File: src/rtl/revaluate_reader.sv
// Streams the ROWSxCOLS result matrix out of a sync-read memory, row-major, over valid/ready.
// Optional out_last port enabled by defining REVALUATE_READER_LAST_EN.
module revaluate_reader #(
  parameter int DATA_W = 64,
  parameter int ROWS   = 5,
  parameter int COLS   = 5,
  parameter int ADDR_W = 5
) (
  input  logic              clk,
  input  logic              rst,
  input  logic              start,
  output logic              rd_en,
  output logic [ADDR_W-1:0] rd_addr,
  input  logic [DATA_W-1:0] rd_data,
  output logic [DATA_W-1:0] out_data,
  output logic              out_valid,
  input  logic              out_ready,
  output logic              busy,
  output logic              done
`ifdef REVALUATE_READER_LAST_EN
  ,
  output logic              out_last
`endif
);

  localparam int ROW_W = (ROWS > 1) ? $clog2(ROWS) : 1;
  localparam int COL_W = (COLS > 1) ? $clog2(COLS) : 1;

  typedef enum logic [2:0] {
    S_IDLE,
    S_LOAD,
    S_CAPT,
    S_HOLD,
    S_DONE
  } state_t;

  state_t             r_state;
  logic [ROW_W-1:0]   r_row;
  logic [COL_W-1:0]   r_col;
  logic [ADDR_W-1:0]  r_addr;
  logic [DATA_W-1:0]  r_data;
  logic               w_last;
  logic               w_col_last;

  assign w_col_last = (r_col == COL_W'(COLS - 1));
  assign w_last     = (r_row == ROW_W'(ROWS - 1)) && w_col_last;

  // r_addr tracks row*COLS+col incrementally so no multiplier is needed.
  always_ff @(posedge clk) begin
    if (rst) begin
      r_state <= S_IDLE;
      r_row   <= '0;
      r_col   <= '0;
      r_addr  <= '0;
      r_data  <= '0;
    end else begin
      case (r_state)
        S_IDLE: if (start) r_state <= S_LOAD;
        S_LOAD: r_state <= S_CAPT;
        S_CAPT: begin
          r_data  <= rd_data;
          r_state <= S_HOLD;
        end
        S_HOLD: begin
          if (out_ready) begin
            if (w_last) begin
              r_row   <= '0;
              r_col   <= '0;
              r_addr  <= '0;
              r_state <= S_DONE;
            end else begin
              if (w_col_last) begin
                r_col <= '0;
                r_row <= r_row + ROW_W'(1);
              end else begin
                r_col <= r_col + COL_W'(1);
              end
              r_addr  <= r_addr + ADDR_W'(1);
              r_state <= S_LOAD;
            end
          end
        end
        S_DONE:  r_state <= S_IDLE;
        default: r_state <= S_IDLE;
      endcase
    end
  end

  assign rd_en     = (r_state == S_LOAD);
  assign rd_addr   = r_addr;
  assign out_data  = r_data;
  assign out_valid = (r_state == S_HOLD);
  assign busy      = (r_state != S_IDLE);
  assign done      = (r_state == S_DONE);

`ifdef REVALUATE_READER_LAST_EN
  assign out_last  = (r_state == S_HOLD) && w_last;
`endif

endmodule

File: config.mk
export PLATFORM = ihp-sg13g2
export DESIGN_NAME = revaluate_reader
export DESIGN_NICKNAME = d
export VERILOG_FILES = /design/src/rtl/revaluate_reader.sv
export SDC_FILE = /design/constraint.sdc
export NUM_CORES = 1
export LEC_CHECK = 0
export CORE_ASPECT_RATIO = 0.8
export CORE_MARGIN = 20
export CORE_UTILIZATION = 61
export DETAILED_ROUTE_END_ITERATION = 8
export DONT_BUFFER_PORTS = 1
export HOLD_SLACK_MARGIN = 0.12
export PLACE_DENSITY = 0.77
export SETUP_SLACK_MARGIN = 0.4
export SLEW_MARGIN = 20
export SYNTH_ARGS = -nofsm -noshare
export SYNTH_HDL_FRONTEND = slang
export SYNTH_SLANG_ARGS = --single-unit
export TNS_END_PERCENT = 5
File: constraint.sdc
create_clock -name clk -period 1.13 [get_ports clk]
set_input_delay 0.113 -clock clk [delete_from_list [all_inputs] [get_ports clk]]
set_output_delay 0.113 -clock clk [all_outputs]
set_load 0.02 [all_outputs]
==> key figures, run 1 <==
Detailed routing
  – Vias: 3303
  – 1st-iter DRT viols: 220
  – Detail Route Antenna Nets: 0
  – Drc violations: 0
  – DRT Pass-1 Iters: 5
  – Routed length per placed instance: 30.45 um
  – Vias per Instance: 5.962
  – WL final: 16870 um

Clocking
  – Longest Clk Path Bufs: 2
  – CTS tree: done
  – H-tree depth: 4
  – Clock-pin slew on the worst setup and hold paths: 30 ps
  – Worst-skew pair later-pin latency: 330 ps
  – Num Clock Sinks: 78
  – Root Driver: buf_4
  – CTS buffer count: 17

Timing
  – Final period utilization: 0.9180
  – Unrepaired setup endpoints after global routing: yes
  – Final setup viols: 0
  – Max-fanout violation count: 1
  – Tmin final: 1037 ps
  – Setup_tns: 0 ps
  – Slew headroom: 0.9039
  – Final count of pins violating max slew: 0
  – Final hold viol count: 78
  – Worst slew pin tran: 240.9 ps
  – Clock Skew: 3.972 ps
  – Fmax: 964.0 MHz
  – Min Hold Slack: -159.9 ps

Layout
  – Share of cells above drive strength 1: 0.1462
  – N_diodes: 0
  – Synth-to-Final Area Change: 39.78%
  – Fin nets: 611

Yosys
  – Synth Cell Area: 0.006412 mm2
  – Number of synthesized register bits: 78
  – Top-area cell type share of the netlist area: 0.5959
  – Seq/Total Area, Yosys: 0.5959
  – Ranking of synthesized cells by area: dfrbpq_1 60%, nand2_1 15%, a21oi_1 10%
  – Ys Warns: 1
  – Synth unique cells: 29
  – Mapped Cells: 374
  – Mean post-synth cell area: 17.14 um2
  – Area leader, netlist: dfrbpq_1

Setup path
  – Slowest CP cell: nor4_1
  – CP Capture Type: flip-flop
  – Worst EP arrival: 1250 ps
  – Crit Reg-Reg Startpoint: r_state[2]$_SDFFE_PP0P_
  – CP cell instances: nand2b_2 > buf_1 > nor4_1 > o21ai_1 > a21oi_1
  – R2R setup slack: 90 ps
  – CP peak stage delay: 220 ps
  – Critical Path RT: 1340 ps
  – Worst Setup Start Kind: flip-flop
  – Crit-path max FO: 6
  – CP startpoint: r_state[2]$_SDFFE_PP0P_
  – WS Path Type: flip-flop to flip-flop

Floorplanning
  – Die X: 154.6 um
  – Die Ht: 131.7 um
  – Die footprint: 0.02036 mm2
  – Core Footprint: 0.009932 mm2
  – Cell row count: 23
  – Starting Density: 0.6456
  – Ports: 141
  – # Taps: 0

Global routing
  – Vias in the first global route: 3280
  – Initial antenna violation count: 0
  – Total grt overflow: 0
  – Gr usage total: 0.1086
  – Largest net degree at the start of global routing: 79
  – First-pass GRT wire length: 24390 um

Status
  – Failing checks: negative hold slack, max-fanout violations
  – Outcome: complete, but fails checks

Job
  – Max cap viols: 0

Pwr
  – P_sw: 1.167 mW
  – Combinational Power Share: 0.089
  – Reg power frac: 0.615
  – Sw Share: 0.1774
  – Worst IR Drop VDD: 0.01481 V
  – Int Power: 5.412 mW
  – Clk pwr share: 0.296
  – Power Density: 734.0 mW/mm2
  – P_leak: 146.1 nW

Placement
  – DP HPWL: 10120 um
  – GP Congestion: 0.5785
  – IO buf count: 0

Hold path
  – Hold Path Class: input pin to flip-flop
  – Hold Path Origin: rst
-- worst max-delay path, delay by kind of cell, from the launching register on --
family / cells / cell delay (ps)
buffers and inverters: 1 / 120
flip-flops: 1 / 200
AND/OR/NAND/NOR: 2 / 390
AO/OA/AOI/OAI: 2 / 210
-- Yosys cell counts --
| cell | number |
|---|---|
| or4_1 | 3 |
| a21oi_1 | 74 |
| xnor2_1 | 1 |
| nand4_1 | 2 |
| nand3_1 | 2 |
| tiehi | 1 |
| nor2b_1 | 3 |
| nor2_1 | 7 |
| a21o_1 | 1 |
| dfrbpq_1 | 78 |
| o21ai_1 | 7 |
| nand2_2 | 1 |
| nand2b_2 | 2 |
| nor4_1 | 5 |
| xor2_1 | 1 |
| nand3b_1 | 2 |
| buf_8 | 7 |
| nor3_1 | 3 |
| buf_1 | 9 |
| and3_1 | 1 |
| nand2b_1 | 6 |
| or4_2 | 1 |
| buf_2 | 8 |
| buf_4 | 2 |
| or2_1 | 2 |
| and2_1 | 6 |
| a22oi_1 | 2 |
| inv_1 | 3 |
| nand2_1 | 134 |
-- flip-flops by register name, summed over array words and instances, names as in the netlist --
signal and cells:
r_state 3, r_col 3, r_row 3, rd_addr 5
out_data 64
-- repair_timing --
| action | 4_1_cts | 5_1_grt |
|---|---|---|
| setup buffers | 17 | 4 |
| hold buffers | 51 | 2 |
| gates resized for setup | 81 | 8 |
| gates cloned | 0 | 0 |
| endpoints found under the setup margin | 86 | 131 |
| hold endpoints to repair | 78 | 78 |
| pin swaps | 23 | 5 |
-- path summary, 6_finish.rpt --
| check | to | cells past startpoint |
|---|---|---|
| worst max-delay path | rd_addr[2]$_SDFFE_PP0P_ | 5 |
| worst min-delay path | out_data[39]$_SDFFE_PP0P_ | 1 |
| worst max register to register | rd_addr[2]$_SDFFE_PP0P_ | 5 |
| worst min register to register | r_row[1]$_SDFFE_PP0P_ | 2 |
-- cell type report --
class                           instances  area [um2]
Clock buffer                           28       471.7
Clock inverter                          2       10.89
Fill cell                             271       968.9
Inverter                                3       16.33
Multi-Input combinational cell        266        2359
Sequential cell                        78        3830
Tie cell                               78       566.1
Timing Repair Buffer                   99        1709
-- metrics by stage --
stage | cells | power (mW) | setup WS (ps) | area (um2) | utilization
after global routing | 554 | 6.744 | 39.02 | 8963 | 0.9024
final | 554 | 6.579 | 92.64 | 8963 | 0.9024
after floorplan | 451 | 4.306 | 238.6 | 7000 | -
after detailed placement | 450 | 4.341 | 29.54 | 6851 | 0.6898
after CTS | 548 | 6.512 | 177.5 | 8814 | 0.8875
after global placement | 450 | 4.327 | 88.55 | 6851 | 0.6898
-- layer usage --
layer	track usage	routed length, um
Metal2	0.2973	9272
Metal3	0.1489	6545
Metal4	0.007196	1051
Metal5	0	2
-- placed cells by master (no fill, tap or decap), types with 5 or more instances in the layout --
| cell type | netlist | layout |
|---|---|---|
| nor2_1 | 7 | 5 |
| buf_8 | 7 | 35 |
| nand2b_1 | 6 | 5 |
| a21oi_1 | 74 | 66 |
| buf_1 | 9 | 31 |
| nand2_1 | 134 | 121 |
| buf_16 | 0 | 5 |
| tiehi | 1 | 78 |
| nand2_2 | 1 | 14 |
| a21oi_2 | 0 | 8 |
| dfrbpq_1 | 78 | 73 |
| o21ai_1 | 7 | 7 |
| inv_1 | 3 | 5 |
| dlygate4sd3_1 | 0 | 53 |
| dfrbpq_2 | 0 | 5 |
-- cells by family after synthesis --
logic type	after synthesis	share of synthesized area
simple gates	180	0.2241
buf+inv	29	0.05433
xor+xnor	2	0.004528
other cells	1	0.001132
flops	78	0.5959
compound gates	84	0.1200
-- power by group through the flow --
stage / clock network, mW / registers, mW / logic, mW
2_1_floorplan: 0 / 4.05 / 0.258
3_3_place_gp: 0 / 4.08 / 0.246
3_5_place_dp: 0 / 4.08 / 0.257
4_1_cts: 1.94 / 4.05 / 0.520
5_1_grt: 2.06 / 4.06 / 0.625
6_report: 1.95 / 4.05 / 0.585
No activity file was read; power rests on OpenSTA's default activity.
==> run 2: changes to the inputs <==
--- a/config.mk
+++ b/config.mk
@@ -12,7 +12,7 @@
 export DONT_BUFFER_PORTS = 1
 export HOLD_SLACK_MARGIN = 0.12
 export PLACE_DENSITY = 0.77
-export SETUP_SLACK_MARGIN = 0.4
+export SETUP_SLACK_MARGIN = 0.02
 export SLEW_MARGIN = 20
 export SYNTH_ARGS = -nofsm -noshare
 export SYNTH_HDL_FRONTEND = slang
==> run 2 against run 1 <==
Critical path type unchanged. Maximum frequency decreased by 0.72%. First-iteration DRC count decreased by 20%. Critical path depth up 2. Hold slack improved by 250 ps. Clock power fell by 9%. The flow finishes with violations (max-fanout violations). Largest power group unchanged. Sequential cell count unchanged. Cell count down 0.72%. Non-clock buffer count is 7 higher. Setup slack lost 7.5 ps. Sequential share of layout area up 1.7 points. Clock skew down 1.2 ps. Routed wire length down 7.7%.
==> key figures, run 2 (same netlist as run 1, synthesis figures left out) <==
Hold path
  – Hold Path Class: input pin to flip-flop
  – Hold worst-path end: out_data[0]$_SDFFE_PP0P_
  – Cells on Worst Hold Path: 4 (+3)
  – Hold Path Origin: rst

Layout
  – N_diodes: 0 (unchanged)
  – Max reg flops: 64 (unchanged)
  – Commonest non-fill, non-tap cell in the layout: nand2_1
  – Share of cells above drive strength 1: 0.06727 (-0.07894)
  – Synth-to-Final Area Change: 34.30%
  – Post-route cell area: 0.008611 mm2 (-3.9%)
  – Leading cell types in the layout, fill and taps excluded: 134 x nand2_1, 78 x tiehi, 77 x dfrbpq_1
  – Non-filler instance count after layout: 550 (-0.72%)
  – Fin nets: 618 (+1.1%)
  – Fin util: 0.8670 (-0.03544)

Pwr
  – Power Density: 732.4 mW/mm2 (-0.21%)
  – Worst IR Drop VDD: 0.01542 V (+4.1%)
  – P_leak: 155.7 nW (+6.6%)
  – Post-route total power: 6.307 mW (-4.1%)

Floorplanning
  – Die X: 154.6 um (unchanged)
  – Ports: 141 (unchanged)
  – Die Ht: 131.7 um (unchanged)
  – # Taps: 0 (unchanged)
  – Core Footprint: 0.009932 mm2 (unchanged)
  – Die footprint: 0.02036 mm2 (unchanged)
  – Starting Density: 0.6456 (unchanged)
  – Cell row count: 23 (unchanged)

Setup path
  – WS Path Type: flip-flop to flip-flop
  – Worst r2r dst: out_data[30]$_SDFFE_PP0P_
  – Worst reg2reg path depth: 7 (+2)
  – Crit-path max FO: 7 (+1)
  – R2R setup slack: 90 ps (about the same)
  – CP Capture Type: flip-flop
  – Critical Path RT: 1330 ps (about the same)
  – Crit Reg-Reg Startpoint: r_state[2]$_SDFFE_PP0P_
  – Worst Setup Start Kind: flip-flop
  – Worst EP arrival: 1240 ps (about the same)

Job
  – Max cap viols: 0 (unchanged)

Timing
  – Tmin final: 1045 ps (+7.504 ps)
  – Setup_tns: 0 ps (unchanged)
  – Clock Skew: 2.802 ps (-1.170 ps)
  – PnR worst setup slack: 85.14 ps (-7.504 ps)
  – Worst slew pin tran: 248.6 ps (+7.704 ps)
  – Min Hold Slack: 94.75 ps (+254.6 ps)
  – Final setup viols: 0 (unchanged)
  – Final hold viol count: 0 (-100%)
  – Final period utilization: 0.9247 (+0.006641)
  – Max-fanout violation count: 2 (+1)
  – Final count of pins violating max slew: 0 (unchanged)
  – Fmax: 957.1 MHz (-0.72%)
  – Unrepaired setup endpoints after global routing: yes
  – Slew headroom: 0.9009 (-0.003072)

Detailed routing
  – Drc violations: 0 (unchanged)
  – DRT Pass-1 Iters: 4 (-1)
  – 1st-iter DRT viols: 177 (-20%)
  – Routed length per placed instance: 28.30 um (-7.1%)
  – WL final: 15570 um (-7.7%)
  – Detail Route Antenna Nets: 0 (unchanged)
  – Vias per Instance: 5.685 (-4.6%)
  – Vias: 3127 (-5.3%)

Clocking
  – Root Driver: buf_4
  – CTS buffer count: 17 (unchanged)
  – Longest Clk Path Bufs: 2 (unchanged)
  – CTS tree: done
  – Worst-skew pair later-pin latency: 330 ps (about the same)
  – H-tree depth: 4 (unchanged)
  – Clock-pin slew on the worst setup and hold paths: 30 ps (about the same)
  – Num Clock Sinks: 78 (unchanged)

Status
  – Outcome: complete, but fails checks
  – Failing checks: max-fanout violations

Placement
  – DP HPWL: 10070 um (-0.45%)
  – Cells after DPL: 455 (+1.1%)
  – IO buf count: 0 (unchanged)
  – GP Congestion: 0.5707 (-1.3%)
  – Area after DPL: 0.006877 mm2 (+0.37%)
  – Pre-CTS setup slack: -66.94 ps (-96.48 ps)

Global routing
  – Vias in the first global route: 2807 (-14%)
  – Total grt overflow: 0 (unchanged)
  – Initial antenna violation count: 0 (unchanged)
  – Gr usage total: 0.08823 (-0.02036)
  – Largest net degree at the start of global routing: 79 (unchanged)
  – First-pass GRT wire length: 19720 um (-19%)
==> run 2: worst max-delay path by stage <==
| stage | startpoint | to | slack [ps] | depth (start not counted) |
|---|---|---|---|---|
| final | r_state[2]$_SDFFE_PP0P_ | out_data[30]$_SDFFE_PP0P_ | 90 | 7 |
| after global routing | r_state[2]$_SDFFE_PP0P_ | out_data[13]$_SDFFE_PP0P_ | -20 | 7 |
| after CTS | r_state[1]$_SDFFE_PP0P_ | out_data[5]$_SDFFE_PP0P_ | 10 | 6 |
| after detailed placement | r_state[1]$_SDFFE_PP0P_ | out_data[5]$_SDFFE_PP0P_ | -70 | 7 |
| after global placement | r_state[1]$_SDFFE_PP0P_ | out_data[4]$_SDFFE_PP0P_ | 60 | 6 |
| after floorplan | r_state[2]$_SDFFE_PP0P_ | rd_addr[3]$_SDFFE_PP0P_ | 230 | 5 |
==> run 2: layer usage <==
layer   up-vias  wire, um  GRT usage
Metal4        4       482          0
Metal1     1574         -          -
Metal5        -         3          0
Metal2     1451      8440     0.2192
Metal3       98      6639     0.1426
==> run 2: repair_timing <==
item                                   4_1_cts  5_1_grt
resized for setup                            2        8
endpoints found under the hold margin       78       75
setup buffers                                0        4
hold buffers                                16       56
setup endpoints to repair                   14       59
==> run 2: worst max-delay path, stage by stage, from the launching register on <==
cell and delay [ps]:
dfrbpq_1 180, buf_1 100, nor2b_1 70, nand2b_1 60, buf_1 150, buf_1 170
nand2_1 80, a21oi_1 100
==> run 2: report_power, final <==
part	internal, mW	switching (mW)
clock	1.07	0.699
combinational	0.245	0.246
sequential	3.91	0.140
total	5.22	1.08
==> run 2: area by class of cell <==
type	count	area, um2
multi-input cells	266	2250
fillers	310	1321
clock inverters	2	10.89
flip-flops and latches	78	3823
clock buffers	17	391.9
repair buffers	106	1553
inverters	3	16.33
tie cells	78	566.1
==> run 3: changes to the inputs <==
--- a/config.mk
+++ b/config.mk
@@ -6,7 +6,6 @@
 export NUM_CORES = 1
 export LEC_CHECK = 0
 export CORE_ASPECT_RATIO = 0.8
-export CORE_MARGIN = 20
 export CORE_UTILIZATION = 61
 export DETAILED_ROUTE_END_ITERATION = 8
 export DONT_BUFFER_PORTS = 1
==> run 3 against run 2 <==
The run still ends with max-fanout violations unresolved. Clock skew about the same. Maximum frequency decreased by 2.1%. Routed wire length decreased by 4.6%.
==> key figures, run 3 (same netlist as run 1, synthesis figures left out) <==
Status
  – Outcome: complete, but fails checks
  – Failing checks: max-fanout violations

Timing
  – Min Hold Slack: 257.7 ps (+162.9 ps)
  – Final hold viol count: 0 (unchanged)
  – Max-fanout violation count: 2 (unchanged)
  – Slew headroom: 0.8849 (-0.01597)
  – Final period utilization: 0.9445 (+0.01987)
  – Final count of pins violating max slew: 0 (unchanged)
  – Clock Skew: 2.642 ps (-0.1602 ps)
  – Unrepaired setup endpoints after global routing: yes
  – Tmin final: 1067 ps (+22.45 ps)
  – Fmax: 936.9 MHz (-2.1%)
  – Final setup viols: 0 (unchanged)
  – Worst slew pin tran: 288.6 ps (+40.03 ps)

Layout
  – Filler instances: 306 (-1.3%)
  – Share of cells above drive strength 1: 0.07130 (+0.004025)
  – Synth-to-Final Area Change: 33.28%
  – Non-filler instance count after layout: 547 (-0.55%)
  – Fin nets: 615 (-0.49%)
  – N_diodes: 0 (unchanged)
  – Max reg flops: 64 (unchanged)
  – Commonest non-fill, non-tap cell in the layout: nand2_1
  – Leading cell types in the layout, fill and taps excluded: 134 x nand2_1, 78 x tiehi, 77 x dfrbpq_1

Floorplanning
  – Ports: 141 (unchanged)
  – Cell row count: 23 (unchanged)
  – Die footprint: 0.01896 mm2 (-6.9%)
  – Starting Density: 0.6456 (unchanged)
  – # Taps: 0 (unchanged)
  – Die Ht: 126.7 um (-3.8%)
  – Core Footprint: 0.009932 mm2 (unchanged)
  – Die X: 149.6 um (-3.2%)

Clocking
  – Num Clock Sinks: 78 (unchanged)
  – Clock-pin slew on the worst setup and hold paths: 30 ps (about the same)
  – Longest Clk Path Bufs: 2 (unchanged)
  – CTS buffer count: 17 (unchanged)
  – Worst-skew pair later-pin latency: 330 ps (about the same)
  – H-tree depth: 4 (unchanged)
  – CTS tree: done
  – Root Driver: buf_4

Setup path
  – WS Path Type: flip-flop to flip-flop
  – Crit-path max FO: 5 (-2)
  – CP Capture Type: flip-flop
  – Critical Path RT: 1350 ps (+20 ps)
  – Worst Setup Start Kind: flip-flop
  – Worst EP arrival: 1290 ps (+50 ps)

Pwr
  – Sw Share: 0.1715 (-0.0005471)
  – Power Density: 737.0 mW/mm2 (+0.62%)
  – Combinational Power Share: 0.077 (about the same)
  – P_leak: 159.5 nW (+2.5%)
  – Reg power frac: 0.642 (about the same)
  – Int Power: 5.218 mW (about the same)
  – Worst IR Drop VDD: 0.01354 V (-12%)
  – P_sw: 1.080 mW (-0.46%)
  – Clk pwr share: 0.281 (about the same)

Placement
  – DP HPWL: 9746 um (-3.2%)
  – GP Congestion: 0.5554 (-2.7%)
  – IO buf count: 0 (unchanged)
  – Cells after DPL: 455 (unchanged)

Detailed routing
  – DRT Pass-1 Iters: 4 (unchanged)
  – Vias: 3174 (+1.5%)
  – Drc violations: 0 (unchanged)
  – Routed length per placed instance: 27.13 um (-4.1%)
  – Vias per Instance: 5.803 (+2.1%)
  – Detail Route Antenna Nets: 0 (unchanged)
  – WL final: 14840 um (-4.6%)
  – 1st-iter DRT viols: 142 (-20%)

Global routing
  – Gr usage total: 0.08982 (+0.001593)
  – Vias in the first global route: 2818 (+0.39%)
  – Initial antenna violation count: 0 (unchanged)
  – Largest net degree at the start of global routing: 79 (unchanged)
  – Total grt overflow: 0 (unchanged)
  – First-pass GRT wire length: 18780 um (-4.7%)

Hold path
  – Hold Path Class: input pin to flip-flop

Job
  – Max cap viols: 0 (unchanged)
run 3: cell types whose count changed in the layout (fill, tap and decap cells not counted), moves of 2 or more:
cell,before,now
buf_1,24,20
buf_16,3,1
buf_4,3,5
dlygate4sd3_1,69,71
run 3: through the flow:
step | utilization | instance area (um2) | power, mW | setup slack (ps) | setup TNS [ps]
floorplan | - | 6971 | 4.304 | 227.1 | 0
global placement | 0.6944 | 6897 | 4.334 | 24.78 | 0
detailed placement | 0.6944 | 6897 | 4.349 | -39.78 | -333.8
CTS | 0.7698 | 7646 | 6.138 | 8.408 | 0
global route | 0.8604 | 8546 | 6.478 | 3.378 | 0
finish | 0.8604 | 8546 | 6.298 | 62.69 | 0
run 3: power groups by stage:
stage	Combinational, mW	Sequential [mW]	Clock (mW)
after global routing	0.528	4.05	1.90
after detailed placement	0.268	4.08	0
after global placement	0.256	4.08	0
after CTS	0.312	4.04	1.78
final	0.484	4.04	1.77
after floorplan	0.257	4.05	0
run 3: timing repair:
item | in CTS | in global routing
hold buffers | 21 | 51
pin swaps | 0 | 1
endpoints found under the hold margin | 78 | 75
setup endpoints to repair | 43 | 61
gates resized for setup | 1 | 10
setup buffers | 0 | 1
run 3: final cells by class:
| cell class | instances | area (um2) | share of cell area |
|---|---|---|---|
| Timing Repair Buffer | 103 | 1486 | 0.1739 |
| Clock inverter | 2 | 10.89 | 0.001274 |
| Multi-Input combinational cell | 266 | 2252 | 0.2635 |
| Inverter | 3 | 16.33 | 0.001911 |
| Sequential cell | 78 | 3823 | 0.4473 |
| Tie cell | 78 | 566.1 | 0.06624 |
| Clock buffer | 17 | 391.9 | 0.04586 |
run 3: layer usage:
| layer | vias up | part of all wire | wire length, um | track usage |
|---|---|---|---|---|
| Metal5 | - | 0.00081 | 12 | 0 |
| Metal3 | 103 | 0.44 | 6491 | 0.1463 |
| Metal2 | 1504 | 0.53 | 7824 | 0.2209 |
| Metal4 | 2 | 0.035 | 514 | 0 |
| Metal1 | 1565 | - | - | - |
run 3: final timing paths:
kind	from	to	slack (ps)	cells after the start
min	rd_data[58]	out_data[58]$_SDFFE_PP0P_	260	3
min reg2reg	r_row[0]$_SDFFE_PP0P_	r_row[0]$_SDFFE_PP0P_	340	2
max	r_state[2]$_SDFFE_PP0P_	r_row[2]$_SDFFE_PP0P_	60	5
max reg2reg	r_state[2]$_SDFFE_PP0P_	r_row[2]$_SDFFE_PP0P_	60	5
run 3: worst max-delay path, stage by stage, from the launching register on:
cell	delay [ps]
dfrbpq_1	210
nand2b_2	150
buf_4	100
or4_2	260
o21ai_1	110
a21o_1	110
